$ cat src/rtl/lsu_pkg.sv
// rtl/lsu_pkg.sv - shared constants and access-legality helper for the load/store client
package lsu_pkg;

    localparam int DATA_W = 32;

    localparam logic [2:0] F3_B  = 3'b000;
    localparam logic [2:0] F3_H  = 3'b001;
    localparam logic [2:0] F3_W  = 3'b010;
    localparam logic [2:0] F3_BU = 3'b100;
    localparam logic [2:0] F3_HU = 3'b101;

    localparam logic [1:0] ST_IDLE  = 2'd0;
    localparam logic [1:0] ST_READ  = 2'd1;
    localparam logic [1:0] ST_WRITE = 2'd2;
    localparam logic [1:0] ST_RESP  = 2'd3;

    // Unsigned widths exist only for loads; stores with BU/HU codes are illegal.
    function automatic logic access_fault(input logic is_store, input logic [2:0] f3,
                                          input logic [1:0] off);
        logic f;
        f = 1'b0;
        case (f3)
            F3_B:    f = 1'b0;
            F3_BU:   f = is_store;
            F3_H:    f = off[0];
            F3_HU:   f = is_store | off[0];
            F3_W:    f = |off;
            default: f = 1'b1;
        endcase
        return f;
    endfunction

endpackage

$ cat src/rtl/lsu_lane_align.sv
// rtl/lsu_lane_align.sv - byte/halfword lane extraction for loads and merge for sub-word stores
module lsu_lane_align
    import lsu_pkg::*;
(
    input  logic [2:0]        funct3,
    input  logic [1:0]        off,
    input  logic [DATA_W-1:0] word,
    input  logic [DATA_W-1:0] wdata,
    output logic [DATA_W-1:0] load_data,
    output logic [DATA_W-1:0] store_data
);

    logic [7:0]  byte_sel;
    logic [15:0] half_sel;

    always_comb begin
        byte_sel = word[{off, 3'b000} +: 8];
        half_sel = off[1] ? word[31:16] : word[15:0];

        load_data = word;
        case (funct3)
            F3_B:    load_data = {{24{byte_sel[7]}}, byte_sel};
            F3_BU:   load_data = {24'h0, byte_sel};
            F3_H:    load_data = {{16{half_sel[15]}}, half_sel};
            F3_HU:   load_data = {16'h0, half_sel};
            default: load_data = word;
        endcase

        store_data = wdata;
        case (funct3)
            F3_B: begin
                store_data = word;
                store_data[{off, 3'b000} +: 8] = wdata[7:0];
            end
            F3_H:    store_data = off[1] ? {wdata[15:0], word[15:0]} : {word[31:16], wdata[15:0]};
            default: store_data = wdata;
        endcase
    end

endmodule

$ cat src/rtl/lsu_storage_client.sv
// rtl/lsu_storage_client.sv - RV32I load/store client driving one storage reader lane and the write port
module lsu_storage_client
    import lsu_pkg::*;
#(
    parameter int ADDR_W      = 28,
    parameter int STALL_CNT_W = 16
) (
    input  logic                   clk,
    input  logic                   rst,
    input  logic                   req_valid,
    output logic                   req_ready,
    input  logic                   req_is_store,
    input  logic [2:0]             req_funct3,
    input  logic [31:0]            req_addr,
    input  logic [31:0]            req_wdata,
    output logic                   resp_valid,
    input  logic                   resp_ready,
    output logic [31:0]            resp_rdata,
    output logic                   resp_fault,
    output logic [ADDR_W-1:0]      mem_read_addr,
    output logic                   mem_read_en,
    input  logic                   mem_read_fin,
    input  logic [DATA_W-1:0]      mem_read_data,
    output logic [ADDR_W-1:0]      mem_write_addr,
    output logic [DATA_W-1:0]      mem_write_data,
    output logic                   mem_write_en,
    output logic [STALL_CNT_W-1:0] stall_cycles
);

    logic [1:0]             state_q, state_d;
    logic [STALL_CNT_W-1:0] stall_q, stall_d;
    logic [ADDR_W+1:0]      addr_q;
    logic [2:0]             f3_q;
    logic                   store_q;
    logic [DATA_W-1:0]      wdata_q;
    logic [DATA_W-1:0]      word_q;
    logic [31:0]            rdata_q;
    logic                   fault_q;

    logic              accept;
    logic              fault_now;
    logic [DATA_W-1:0] align_word;
    logic [DATA_W-1:0] load_data;
    logic [DATA_W-1:0] store_data;
    logic              unused_addr_hi;

    assign unused_addr_hi = ^req_addr[31:ADDR_W+2];

    assign accept    = req_valid && (state_q == ST_IDLE);
    assign fault_now = access_fault(req_is_store, req_funct3, req_addr[1:0]);

    // Loads extract straight from the granted read data; stores merge into the captured word.
    assign align_word = (state_q == ST_READ) ? mem_read_data : word_q;

    lsu_lane_align u_lane_align (
        .funct3     (f3_q),
        .off        (addr_q[1:0]),
        .word       (align_word),
        .wdata      (wdata_q),
        .load_data  (load_data),
        .store_data (store_data)
    );

    always_comb begin
        state_d = state_q;
        case (state_q)
            ST_IDLE: begin
                if (accept) begin
                    if (fault_now)
                        state_d = ST_RESP;
                    else if (req_is_store && (req_funct3 == F3_W))
                        state_d = ST_WRITE;
                    else
                        state_d = ST_READ;
                end
            end
            ST_READ:  if (mem_read_fin) state_d = store_q ? ST_WRITE : ST_RESP;
            ST_WRITE: state_d = ST_RESP;
            default:  if (resp_ready) state_d = ST_IDLE;
        endcase
    end

    always_comb begin
        stall_d = stall_q;
        if ((state_q == ST_READ) && !mem_read_fin && (stall_q != {STALL_CNT_W{1'b1}}))
            stall_d = stall_q + STALL_CNT_W'(1);
    end

    always_ff @(posedge clk or negedge rst) begin
        if (!rst) begin
            state_q <= ST_IDLE;
            stall_q <= '0;
            addr_q  <= '0;
            f3_q    <= '0;
            store_q <= 1'b0;
            wdata_q <= '0;
            word_q  <= '0;
            rdata_q <= '0;
            fault_q <= 1'b0;
        end else begin
            state_q <= state_d;
            stall_q <= stall_d;
            if (accept) begin
                addr_q  <= req_addr[ADDR_W+1:0];
                f3_q    <= req_funct3;
                store_q <= req_is_store;
                wdata_q <= req_wdata;
                fault_q <= fault_now;
                rdata_q <= '0;
            end
            if ((state_q == ST_READ) && mem_read_fin) begin
                word_q <= mem_read_data;
                if (!store_q)
                    rdata_q <= load_data;
            end
        end
    end

    assign req_ready      = (state_q == ST_IDLE);
    assign resp_valid     = (state_q == ST_RESP);
    assign resp_rdata     = rdata_q;
    assign resp_fault     = fault_q;
    assign mem_read_en    = (state_q == ST_READ);
    assign mem_read_addr  = addr_q[ADDR_W+1:2];
    assign mem_write_en   = (state_q == ST_WRITE);
    assign mem_write_addr = addr_q[ADDR_W+1:2];
    assign mem_write_data = store_data;
    assign stall_cycles   = stall_q;

endmodule

$ cat config.mk
export PLATFORM = asap7
export DESIGN_NAME = lsu_storage_client
export DESIGN_NICKNAME = d
export VERILOG_FILES = /design/src/rtl/lsu_pkg.sv /design/src/rtl/lsu_lane_align.sv /design/src/rtl/lsu_storage_client.sv
export SDC_FILE = /design/constraint.sdc
export NUM_CORES = 1
export LEC_CHECK = 0
export BUFFER_PORTS_ARGS = -buffer_cell BUFx4_ASAP7_75t_R
export CORE_MARGIN = 2
export CORE_UTILIZATION = 55
export CORNER = WC
export DETAILED_ROUTE_END_ITERATION = 12
export PLACE_DENSITY_LB_ADDON = 0.12
export SETUP_SLACK_MARGIN = 15.0
export SYNTH_ARGS = -nofsm -noshare
export SYNTH_HDL_FRONTEND = slang
export SYNTH_HIERARCHICAL = 1
export SYNTH_MINIMUM_KEEP_SIZE = 0
export SYNTH_SLANG_ARGS = --single-unit
$ cat constraint.sdc
# times in ps, capacitances in fF
create_clock -name clk -period 749 [get_ports clk]
set_clock_uncertainty 20 [all_clocks]
set_input_delay 112.35 -clock clk [delete_from_list [all_inputs] [get_ports clk]]
set_output_delay 112.35 -clock clk [all_outputs]
set_load 1 [all_outputs]
# == Yosys cells after proc, flatten, opt, wreduce, memory -nomap -nowiden ==
# Index checks and enable logic that the tools add are counted.
# classes
addsub,2
n_reduce_logical,12
bitwise_logic,1
eq_ne,13
n_mux,17
shifts,3
# op_table
op,count
2-to-1 mux 32 bit,5
case mux 32 bit (4 select lines),1
case mux 32 bit (2 select lines),1
bitwise mux 32 bit,1
variable shift 8 x 7 -> 32 bit (first input constant),1
variable part select 32 x 6 -> 8 bit,1
variable part select 8 x 7 -> 32 bit,1
adder 16 x 1 -> 16 bit (second input constant),1
2-to-1 mux 16 bit,1
!= test 16 bit (second input constant),1
equality test 3 bit (second input constant),4
2-to-1 mux 2 bit,5
negator 5 -> 7 bit,1
equality test 3 x 1 -> 1 bit (second input constant),2
logical NOT 3 bit,2
case mux 2 bit (3 select lines),1
logical AND 1 bit,5
case mux 1 bit (5 select lines),1
equality test 2 bit (second input constant),2
!= test 2 x 1 -> 1 bit (second input constant),2
nonzero test 4 bit,1
equality test 3 x 2 -> 1 bit (second input constant),1
AND reduction 3 bit,1
equality test 2 x 1 -> 1 bit (second input constant),1
other kinds (5),5
# word_totals
wordCells,57
out_inout_bits,141
reg_bits,149

# == Longest topological paths before layout ==
# Gate-level depths: netlist of the first run.
# logic_depth
word_depth,6
ltp_mapped,13
ltp_nobuf,9

# == Cells and area by module ==
# The synthesis of the first run kept the hierarchy.
# modules_own_cells
module,cells_each,seq_area_each_um2,instances,area_per_inst_um2
lsu_storage_client,760,56.483,1,106.361
lsu_lane_align,200,0.000,1,21.287

# == Worst setup path after synthesis of the first run ==
# OpenSTA, ideal clock, no wires.
# synth_path
path_kind,register -> register
start,register state_q[1]
end,register rdata_q[20] (netlist: resp_rdata[20])
required_time_ps,717.1
stages_incl_launch_ff,14
arrival_ps,591.2
setup_time_ps,11.9
n_path_buf,5
setup_slack_ps,125.8
cell_sequence,DFFASRHQNx1 > BUFx2 > AND2x2 > BUFx2 > BUFx2 > NOR2x1 > AO21x1 > AND2x2 > AO211x2 > AO32x1 > BUFx6f > BUFx12f > AO21x2 > OA21x2
# synth_between
elab_chain_cells,6
word_cells_on_any_way,11
# synth_lines
element,line,rtl
start: declaration,lsu_storage_client.sv:30,"logic [1:0] state_q, state_d;"
start signal: assignment,lsu_storage_client.sv:101,state_q <= state_d;
equality test 2 x 1 -> 1 bit,lsu_storage_client.sv:53,assign align_word = (state_q == ST_READ) ? mem_read_data : word_q;
2-to-1 mux 32 bit,lsu_storage_client.sv:53,
net align_word[23],lsu_storage_client.sv:42,logic [DATA_W-1:0] align_word;
variable part select 32 x 6 -> 8 bit,lsu_lane_align.sv:17,"byte_sel = word[{off, 3'b000} +: 8];"
case mux 32 bit (4 select lines),lsu_lane_align.sv:21,case (funct3)
net load_data[20],lsu_storage_client.sv:43,logic [DATA_W-1:0] load_data;
2-to-1 mux 32 bit,lsu_storage_client.sv:113,if (!store_q)
2-to-1 mux 32 bit,lsu_storage_client.sv:111,if ((state_q == ST_READ) && mem_read_fin) begin
end signal: assignment,lsu_storage_client.sv:114,rdata_q <= load_data;
end: declaration,lsu_storage_client.sv:37,logic [31:0] rdata_q;
# The timed path passes the listed nets, and every way through them passes these cells.
# A chain may end at the register's enable or synchronous reset.

# == Final worst setup path of the first run ==
# layout_path
start,register state_q[0]
end,output port mem_write_data[15]
# layout_between
elab_chain_cells,4
word_cells_on_any_way,5
# layout_lines
element,line,rtl
equality test 2 x 1 -> 1 bit (*),lsu_storage_client.sv:53,
2-to-1 mux 32 bit (*),lsu_storage_client.sv:53,
net align_word[15],lsu_storage_client.sv:42,
2-to-1 mux 32 bit or bitwise mux 32 bit (tied branches),"lsu_lane_align.sv:35, lsu_lane_align.sv:33",
case mux 32 bit (2 select lines) (*),lsu_lane_align.sv:30,case (funct3)
end: declaration,lsu_storage_client.sv:25,"output logic [DATA_W-1:0] mem_write_data,"
# Mark *: on every way through the listed nets, which the timed path passes. The rest lies on a longest branch.

==> results.md, run 1 <==
* Run status: completed
* Synth area leaders: DFFASRHQNx1 44%, AO21x1 11%, NOR2x1 9.6%, BUFx2 6.3%, INVx1 4.3%
* Share of cells above drive strength 1 at 0.316
* Power Dens Cells at approximately 8400 nW/µm²
* Critical R2R Capture: resp_rdata[25]
* Crit Path Max Fanout at 22
* Post-synth top area cell: DFFASRHQNx1
* Clock buffer depth at 2
* Port-buffer cells at approximately 240
* Critical path type: flop to output port
* Core area at approximately 230 µm²
* Worst-path cell chain: INVx2, AND2x6, BUFx16f, NOR2x1, AO21x1, AO21x1, AO222x2, BUFx4
* Syn Area/Cell at roughly 0.13 µm²
* Final min period at 714 ps
* Clk Latency, worst-skew pair at about 130 ps
* Synth Cell Area at 128 µm²
* Synth Register Bits at 149
* Reg-to-reg startpoint: state_q[1]
* Count of cell types in the netlist at 33
* Root Driver: BUFx4
* Final wirelength at between 3000 and 4000 µm
* Top cells by count, synth: 164 x AO21x1, 149 x DFFASRHQNx1, 140 x NOR2x1, 125 x INVx1, 110 x BUFx2
* GRT overflow at 0
* Sequential standard cell area at between 50 and 60 µm²
* Net switching power at about 510 µW
* Vias in the first global route at 8950
* Die area at roughly 370 µm²
* Critical Path End Type: output port
* Post-CTS Setup Bufs at 0
* Critical path data required time at 617 ps
* Area Overhead vs Synth at 26.0%
* Multi-input gate area at about 57 µm²
* Critical Path Start Type: flop
* Total CTS buffers at 17
* TNS Setup at 0 ps
* Final setup vio count at 0
* HPWL after detailed placement at 2500 µm
* First-pass GRT wire length at 4900 µm
* Count leader, synth: AO21x1
* Drt pass-1 iters at 4
* Worst-Margin Slew at roughly 270 ps
* M2 Use GR at 0.216
* H-tree depth at 4
* GRT Total Usage at 0.104
* Residual DRC count at 0
* Tightest Hold Check Type: input port to async pin
* Ys Warns at 33
* DR vias at about 10000
* Fillers at around 1200
* TritonCTS clock tree: done
* R2R Setup Slk at 146 ps
* Nets at around 1400
* Critical path's slowest cell: DFFASRHQNx1
* M4 Use GR at 0.0539
* Top-area cell type share of the netlist area at 0.442
* Net Sw Frac at 0.375
* Post-synth top flop: DFFASRHQNx1
* Fin. Hold Viols at 0
* Gpl congestion at roughly 0.58
* # clock sinks at approximately 150
* FFs w/ async S/R, synth at 1.00
* Max cap viols at 0
* Die width at approximately 19 µm
* Detailed Route Iter0 Violations at approximately 370
* Avg Vias per Cell at about 7
* Sequential power share at 0.282
* Final Max Tran Viols at 0
* CP Data Arrival Time at around 580 ps
* Final Cell Area at ~160 µm²
* Register area share after synthesis at 0.442
* Comb pwr share at 0.595
* Placed Area at approximately 150 µm²
* Number of cells produced by synthesis at between 900 and 1000
* FP Rows at between 50 and 60
* Worst-path clk slew at about 24 ps
* Antenna cell count at 0
* Io pins at 246
* Reg2reg path depth at 8
* M3 usage at 0.198
* Wirelength per Cell at between 2 and 2.5 µm
* Final Cycle Share at 0.953
* Critical Path Max Stage Delay at 99 ps
* P_int at between 800 and 900 µW
* Die H at between 15 and 20 µm
* Busiest layer in global routing: M2
* Lkg Pwr at about 1600 nW
* Crit-path most repeated cell: AO21x1
* RSZ-0062 raised after global routing: no
* Worst relative slew slack at 0.170
* Clock share of power at 0.124
* Largest net degree at the start of global routing at 87
* IR drop worst, VDD at 3020 µV
* Starting Density at 0.566
* Max Freq at 1400 MHz
* Final ANT Viol Nets at 0
## state kept, by name, summed over array words and instances, names as in the netlist
name          flops
store_q           1
resp_fault        1
addr_q           30
f3_q              3
state_q           2
word_q           32
wdata_q          32
resp_rdata       32
stall_cycles     16
## through the flow
step	cells	utilization	setup WS (ps)	hold WS (ps)	total power [mW]
after floorplan	1108	-	126	64.1	0.957
after global placement	1362	0.688	86.3	72.6	1.17
after detailed placement	1362	0.688	84.3	73.6	1.18
after CTS	1394	0.711	18.3	6.21	1.35
after global routing	1396	0.713	16.3	0.720	1.41
final	1396	0.713	34.9	5.93	1.36
## worst max-delay path, delay by kind of cell, from the launching register on
kind	cells	cell delay, ps
AOI/OAI and AO/OA	3	157
buffers and inverters	3	115
DFF	1	99
and+or+nand+nor	2	72
## cells in the final DEF, fill, tap and decap left out, types with 5 or more instances in the layout
cell | synthesis | final
BUFx4 | 0 | 243
BUFx2 | 110 | 12
XNOR2x2 | 9 | 9
BUFx5 | 0 | 5
OA21x2 | 43 | 43
AND3x1 | 41 | 41
BUFx10 | 0 | 19
OR2x2 | 10 | 9
INVx1 | 125 | 121
AND2x2 | 7 | 6
TIEHIx1 | 1 | 149
AO222x2 | 7 | 7
AO22x1 | 8 | 8
OA211x2 | 10 | 10
OR4x1 | 6 | 6
OAI21x1 | 33 | 33
NOR2x1 | 140 | 139
AO32x1 | 9 | 9
AO21x2 | 10 | 10
DFFASRHQNx1 | 149 | 149
INVx4 | 1 | 5
AO21x1 | 164 | 164
NAND2x1 | 7 | 7
OR3x1 | 10 | 10
AO221x1 | 33 | 33
## power groups by stage
stage | clock network, mW | logic [mW] | registers [mW]
global placement | 0 | 0.789 | 0.383
detailed placement | 0 | 0.796 | 0.384
floorplan | 0 | 0.582 | 0.375
finish | 0.168 | 0.807 | 0.382
global route | 0.175 | 0.845 | 0.388
CTS | 0.169 | 0.801 | 0.381
## worst max-delay path by stage
stage,to,cells past startpoint,startpoint
4_1_cts,mem_write_data[15],8,state_q[0]
6_report,mem_write_data[15],8,state_q[0]
5_1_grt,mem_write_data[26],8,state_q[0]
2_1_floorplan,resp_rdata[20],13,state_q[1]
3_3_place_gp,resp_rdata[20],8,state_q[0]
3_5_place_dp,resp_rdata[25],8,state_q[0]
## layer usage
| metal | share of wire | wire (µm) | up-vias |
|---|---|---|---|
| M1 | - | - | 3650 |
| M2 | 0.32 | 1050 | 5252 |
| M3 | 0.45 | 1490 | 795 |
| M4 | 0.14 | 470 | 157 |
| M5 | 0.079 | 259 | 2 |
| M6 | 0 | 0 | 0 |
| M7 | 0 | 0 | - |
## final cells by class
| class | instances | area share |
|---|---|---|
| flip-flops and latches | 149 | 0.351 |
| well taps | 110 | 0.0200 |
| inverters | 126 | 0.0349 |
| repair buffers | 265 | 0.169 |
| tie cells | 149 | 0.0405 |
| clock buffers | 22 | 0.0257 |
| clock inverters | 9 | 0.00517 |
| multi-input cells | 566 | 0.353 |
## logic make-up after synthesis
logic type	synth area share
other	0.000343
xor gates and xnor gates	0.0154
DFF	0.442
and+or+nand+nor	0.162
buffers and inverters	0.115
AOI/OAI and AO/OA	0.264
## timing repair
action                     CTS  global route
gates cloned                 0             2
hold endpoints to repair    22             0
hold buffers                 1             0
setup endpoints to repair   31            27
resized for setup            6             7
No activity file was read; power rests on OpenSTA's default activity.
==> run 2: changes to the inputs <==
Settings changed: CORE_UTILIZATION 55 to 50.
Clock period 749 ps to 580 ps, I/O delays scaled along.
==> run 2 against run 1 <==
- the flow now finishes with violations (negative setup slack)
- global-route usage about the same
- sequential power is 30% higher
- first-iteration DRC count decreased by 3.5%
- utilization down 0.84 points
- largest power group unchanged
- via count is 7.6% higher
- clock-buffer cell count down 1
- critical path depth increased by 1
- wire length up 6.9%
- sequential cell count stayed put
- final cell count is 12% higher
- total power is 37% higher
==> results.md, run 2 (synthesis results as in run 1) <==
* RSZ-0062 raised after global routing: yes
* Final wirelength at 3500 µm (+6.9%)
* Share of cells above drive strength 1 at 0.408 (+0.0913)
* CP Data Arrival Time at 555 ps (-26 ps)
* Worst setup margin at -82.4 ps (-117 ps)
* Final Cell Area at 175 µm² (+9.0%)
* Die area at 399 µm² (+7.9%)
* Final Max Tran Viols at 0 (unchanged)
* FP Rows at 58 (+5.5%)
* Final Cycle Share at 1.14
* Worst-path clk slew at 26 ps (+2 ps)
* Clk Latency, worst-skew pair at 126 ps (about the same)
* Fin. Hold Viols at 0 (unchanged)
* Most common cell after layout, fill and taps aside: BUFx4
* Run status: complete, but fails checks
* Crit Path Max Fanout at 7 (-68%)
* TritonCTS clock tree: done
* Clock buffer depth at 2 (unchanged)
* Worst Hold Endpoint: addr_q[13]
* Avg Vias per Cell at 6.80 (-3.6%)
* Core area at 249 µm² (+10%)
* Commonest cells after routing, fill and taps aside: 221 x BUFx4, 149 x DFFASRHQNx1, 149 x TIEHIx1, 149 x BUFx2, 148 x AO21x1
* Critical Path End Type: output port
* Critical Path Start Type: flop
* IR drop worst, VDD at 4490 µV (+49%)
* Detailed Route Iter0 Violations at 358 (-3.5%)
* Reg-to-reg startpoint: state_q[0]
* Total CTS buffers at 17 (unchanged)
* Finished Layout Cells at 1558 (+12%)
* Hold Crit Depth at 3
* Hold Startpoint: req_addr[13]
* Max cap viols at 0 (unchanged)
* DR vias at 10600 (+7.6%)
* DP Cell Count at 1392 (+2.2%)
* # clock sinks at 149 (unchanged)
* Critical path data required time at 473 ps (-144 ps)
* Dpl ws at 12.7 ps (-71.6 ps)
* Failing checks: negative setup slack
* Power Dens Cells at 10600 nW/µm² (+26%)
* Drt pass-1 iters at 4 (unchanged)
* First-pass GRT wire length at 5370 µm (+9.6%)
* HPWL after detailed placement at 2650 µm (+6.1%)
* Max Freq at approximately 1500 MHz
* Nets at 1534 (+11%)
* Critical path type: flop to output port
* Reg2reg path depth at 12 (+4)
* Worst-path cell chain: INVx1, AND2x4, BUFx6f, NOR2x2, AO21x1, AO21x1, AO32x1, AO221x1, BUFx6f
* R2R Setup Slk at 12 ps (-134 ps)
* Sequential standard cell area at 56.5 µm² (unchanged)
* GRT overflow at 0 (unchanged)
* Multi-input gate area at 57.2 µm² (+0.80%)
* Residual DRC count at 0 (unchanged)
* Critical path's slowest cell: DFFASRHQNx1
* Worst-Margin Slew at 234 ps (-31.5 ps)
* Buffer and inverter count on the worst path at 3 (unchanged)
* Starting Density at 0.513 (-0.0531)
* Fillers at 1330 (+11%)
* Gpl congestion at 0.564 (-2.5%)
* Largest net degree at the start of global routing at 74 (-15%)
* Antenna cell count at 0 (unchanged)
* Lkg Pwr at 1850 nW (+14%)
* Die width at 20.0 µm (+3.9%)
* Critical R2R Capture: resp_rdata[22]
* GRT Total Usage at 0.104 (-0.000444)
* Io pins at 246 (unchanged)
* WHS at 7.23 ps (+1.29 ps)
* Critical Path Max Stage Delay at 96 ps (-3 ps)
* Vias in the first global route at 9887 (+10%)
* Root Driver: BUFx4
* Final core utilization at 0.705 (-0.00841)
* Kind of cell adding the most delay to the critical path: compound AO/OA/AOI/OAI gates
* Wirelength per Cell at 2.24 µm (-4.2%)
* Final ANT Viol Nets at 0 (unchanged)
* Placed Area at 157 µm² (+1.5%)
* Area Overhead vs Synth at 37.3%
* Tightest Hold Check Type: input port to flop
* H-tree depth at 4 (unchanged)
* Worst relative slew slack at 0.269 (+0.0984)
* Port-buffer cells at 243 (unchanged)
* Final setup vio count at 32 (+32)
* Die H at 20.0 µm (+3.9%)
* Final min period at approximately 660 ps
## run 2: report_power, final
part           internal (mW)  leakage, nW  switching [mW]
Combinational          0.648         1400           0.501
Sequential             0.403          352          0.0920
Clock                  0.118         98.0           0.101
Total                   1.17         1850           0.694
## run 2: routing by layer
layer / vias up / share of wire / track usage / wire length, µm
M4: 181 / 0.13 / 0.0418 / 440
M7: - / 0 / 0 / 0
M2: 5631 / 0.31 / 0.210 / 1100
M6: 0 / 0 / 0 / 0
M1: 3960 / - / - / -
M3: 830 / 0.50 / 0.213 / 1730
M5: 0 / 0.065 / 0.0429 / 227
## run 2: stage by stage
step | power, mW | TNS (ps)
detailed placement | 1.55 | 0
global placement | 1.54 | 0
finish | 1.86 | -2078
global route | 1.94 | -2694
CTS | 1.86 | -1906
floorplan | 1.24 | 0
## run 2: cell type report
type                    instances  area share
multi-input cells             566       0.327
tie cells                     149      0.0372
clock inverters                11     0.00973
inverters                     126      0.0322
flip-flops and latches        149       0.322
well taps                     116      0.0193
clock buffers                  21      0.0224
repair buffers                420       0.230
## run 2: timing repair
item | 4_1_cts | 5_1_grt
hold buffers | 101 | 1
hold endpoints to repair | 179 | 1
endpoints found under the setup margin | 48 | 55
resized for setup | 80 | 8
setup buffers | 23 | 8
pin swaps | 12 | 1
gates cloned | 2 | 0
## run 2: how the worst max path moves through the flow
| stage | start | end | slack, ps | cells past startpoint |
|---|---|---|---|---|
| 2_1_floorplan | state_q[0] | resp_rdata[20] | 16 | 13 |
| 3_3_place_gp | state_q[0] | resp_rdata[25] | 13 | 11 |
| 3_5_place_dp | state_q[0] | resp_rdata[25] | 13 | 11 |
| 4_1_cts | state_q[0] | mem_write_data[24] | -79 | 9 |
| 5_1_grt | state_q[0] | mem_write_data[25] | -104 | 9 |
| 6_report | state_q[0] | mem_write_data[30] | -82 | 9 |
## run 2: tightest hold or removal path, delay by kind of cell
family                 cells  cell delay [ps]
buffers and inverters      2               60
AOI/OAI and AO/OA          1               31
==> run 3: changes to the inputs <==
Settings changed: CAP_MARGIN set to 40, CORE_MARGIN 2 to unset.
==> run 3 against run 2 <==
- the flow still finishes with violations (negative setup slack)
- non-clock buffer count grew 8
- final cell count grew 0.58%
- total power grew 0.58%
- worst hold slack gained 0.82 ps
- wire length shrank 4.6%
- sequential cell count is the same
- global-route usage grew 2.0 points
- critical path type unchanged
==> results.md, run 3 (synthesis results as in run 1) <==
* GRT Total Usage at 0.124 (+0.0201)
* IR drop worst, VDD at 4800 µV (+7.1%)
* Die width at 18.0 µm (-10%)
* Comb pwr share at 0.620 (+0.003)
* WHS at 8.04 ps (+0.819 ps)
* Worst-Margin Slew at 202 ps (-31.5 ps)
* Critical path data required time at 473 ps (about the same)
* Power Dens Cells at 10700 nW/µm² (+0.45%)
* Final ANT Viol Nets at 0 (unchanged)
* Clk Latency, worst-skew pair at 126 ps (about the same)
* CP Data Arrival Time at 556 ps (about the same)
* Area Overhead vs Synth at 37.5%
* Worst-path clk slew at 25 ps (about the same)
* H-tree depth at 4 (unchanged)
* Drt pass-1 iters at 4 (unchanged)
* Share of cells above drive strength 1 at 0.413 (+0.00505)
* Final min period at 663 ps (+0.887 ps)
* Residual DRC count at 0 (unchanged)
* Vias in the first global route at 10000 (+1.6%)
* Nets at 1544 (+0.65%)
* Net Sw Frac at 0.371 (-0.00100)
* R2R Setup Slk at 12 ps (about the same)
* Detailed Route Iter0 Violations at 269 (-25%)
* FP Rows at 58 (unchanged)
* Worst setup margin at -83.3 ps (-0.886 ps)
* Final core utilization at 0.704 (-0.00145)
* # clock sinks at 149 (unchanged)
* Net switching power at 696 µW (+0.31%)
* Final Cycle Share at 1.14 (+0.00153)
* HPWL after detailed placement at 2430 µm (-8.5%)
* Io pins at 246 (unchanged)
* Starting Density at 0.512 (-0.00174)
* Routed wl M4 at 398 µm (-9.5%)
* Max cap viols at 0 (unchanged)
* Clock share of power at 0.115 (-0.002)
* Crit Path Max Fanout at 8 (+1)
* M2 WL at 1040 µm (-4.8%)
* Port-buffer cells at 243 (unchanged)
* Clock buffer depth at 2 (unchanged)
* Antenna cell count at 0 (unchanged)
* Final setup vio count at 32 (unchanged)
* Run status: complete, but fails checks
* TNS Setup at -1895 ps (+183 ps)
* Fin. Hold Viols at 0 (unchanged)
* Worst relative slew slack at 0.367 (+0.0986)
* Final wirelength at 3340 µm (-4.6%)
* Failing checks: negative setup slack
* Lkg Pwr at 1860 nW (+0.48%)
* Wirelength per Cell at 2.13 µm (-5.1%)
* Root Driver: BUFx4
* RSZ-0062 raised after global routing: yes
* Avg Vias per Cell at 6.83 (+0.42%)
* Final Max Tran Viols at 0 (unchanged)
* Core area at 249 µm² (+0.34%)
* P_int at 1.18 mW (+0.74%)
* Most common cell after layout, fill and taps aside: BUFx4
* TritonCTS clock tree: done
* DR vias at 10700 (+1.0%)
* Total CTS buffers at 17 (unchanged)
* Critical Path Start Type: flop
* Tightest Hold Check Type: input port to flop
* Die area at 323 µm² (-19%)
* Max Freq at 1510 MHz (-0.13%)
* Critical Path End Type: output port
* Commonest cells after routing, fill and taps aside: 219 x BUFx4, 151 x BUFx2, 150 x AO21x1, 149 x DFFASRHQNx1, 149 x TIEHIx1
* WL M3 at 1710 µm (-1.2%)
* Die H at 18.0 µm (-10%)
* Critical path type: flop to output port
* GRT overflow at 0 (unchanged)
* First-pass GRT wire length at 5100 µm (-5.0%)
* Sequential power share at 0.265 (about the same)
* Largest net degree at the start of global routing at 53 (-28%)
* Gpl congestion at 0.584 (+3.5%)
run 3: changes by cell type in the layout (fill, tap and decap cells not counted), sizes merged:
cell and delta:
BUF +9, AND2 +1, INV +1, AO32 +1
CKINVDC -3
run 3: worst paths after layout:
path / startpoint / endpoint / depth (start not counted)
worst max-delay path: state_q[0] / mem_write_data[27] / 9
max in group asynchronous: rst / word_q[23] / 5
worst min-delay path: req_addr[13] / addr_q[13] / 3
min in group asynchronous: rst / word_q[3] / 4
worst min register to register: stall_cycles[7] / stall_cycles[7] / 1
worst max register to register: state_q[0] / resp_rdata[23] / 11
run 3: power groups by stage:
stage | Clock (mW) | Combinational [mW] | Sequential, mW
2_1_floorplan | 0 | 0.757 | 0.484
4_1_cts | 0.218 | 1.12 | 0.494
6_report | 0.216 | 1.16 | 0.496
5_1_grt | 0.225 | 1.21 | 0.503
3_3_place_gp | 0 | 1.04 | 0.495
3_5_place_dp | 0 | 1.05 | 0.497
run 3: through the flow:
step / setup slack, ps / cell area (µm²) / instances / power [mW]
3_3_place_gp: -24.5 / 157 / 1397 / 1.54
6_report: -83.3 / 176 / 1567 / 1.87
2_1_floorplan: 15.9 / 134 / 1108 / 1.24
3_5_place_dp: -29.8 / 157 / 1397 / 1.55
5_1_grt: -98.0 / 176 / 1567 / 1.94
4_1_cts: -85.2 / 173 / 1550 / 1.84
run 3: layer usage:
metal,vias up,share of wire,global-route usage
M6,0,0,0
M1,3985,-,-
M3,866,0.51,0.262
M7,-,0,0
M2,5659,0.31,0.265
M4,196,0.12,0.0364
M5,2,0.055,0.0437
run 3: layout make-up:
type	count	area (µm²)
clock inverter	9	0.860
tie	149	6.52
tap	116	3.38
sequential	149	56.5
fill	1350	73.9
clock buffer	22	4.07
multi-input combinational	568	57.7
timing repair buffer	428	40.8
inverter	126	5.72
run 3: worst max-delay path: stages, from the launching register on:
cell	delay [ps]
DFFASRHQNx1	100
INVx2	24
AND2x6	48
BUFx6f	34
NOR2x1	13
AO21x1	43
AO21x1	35
AO32x1	49
AO221x1	52
BUFx4f	30
run 3: what timing repair did:
action,CTS,global route
gates resized for setup,83,37
pin swaps,15,4
hold buffers,101,1
setup buffers,17,17
hold endpoints to repair,173,2
gates cloned,4,1
setup endpoints to repair,53,98
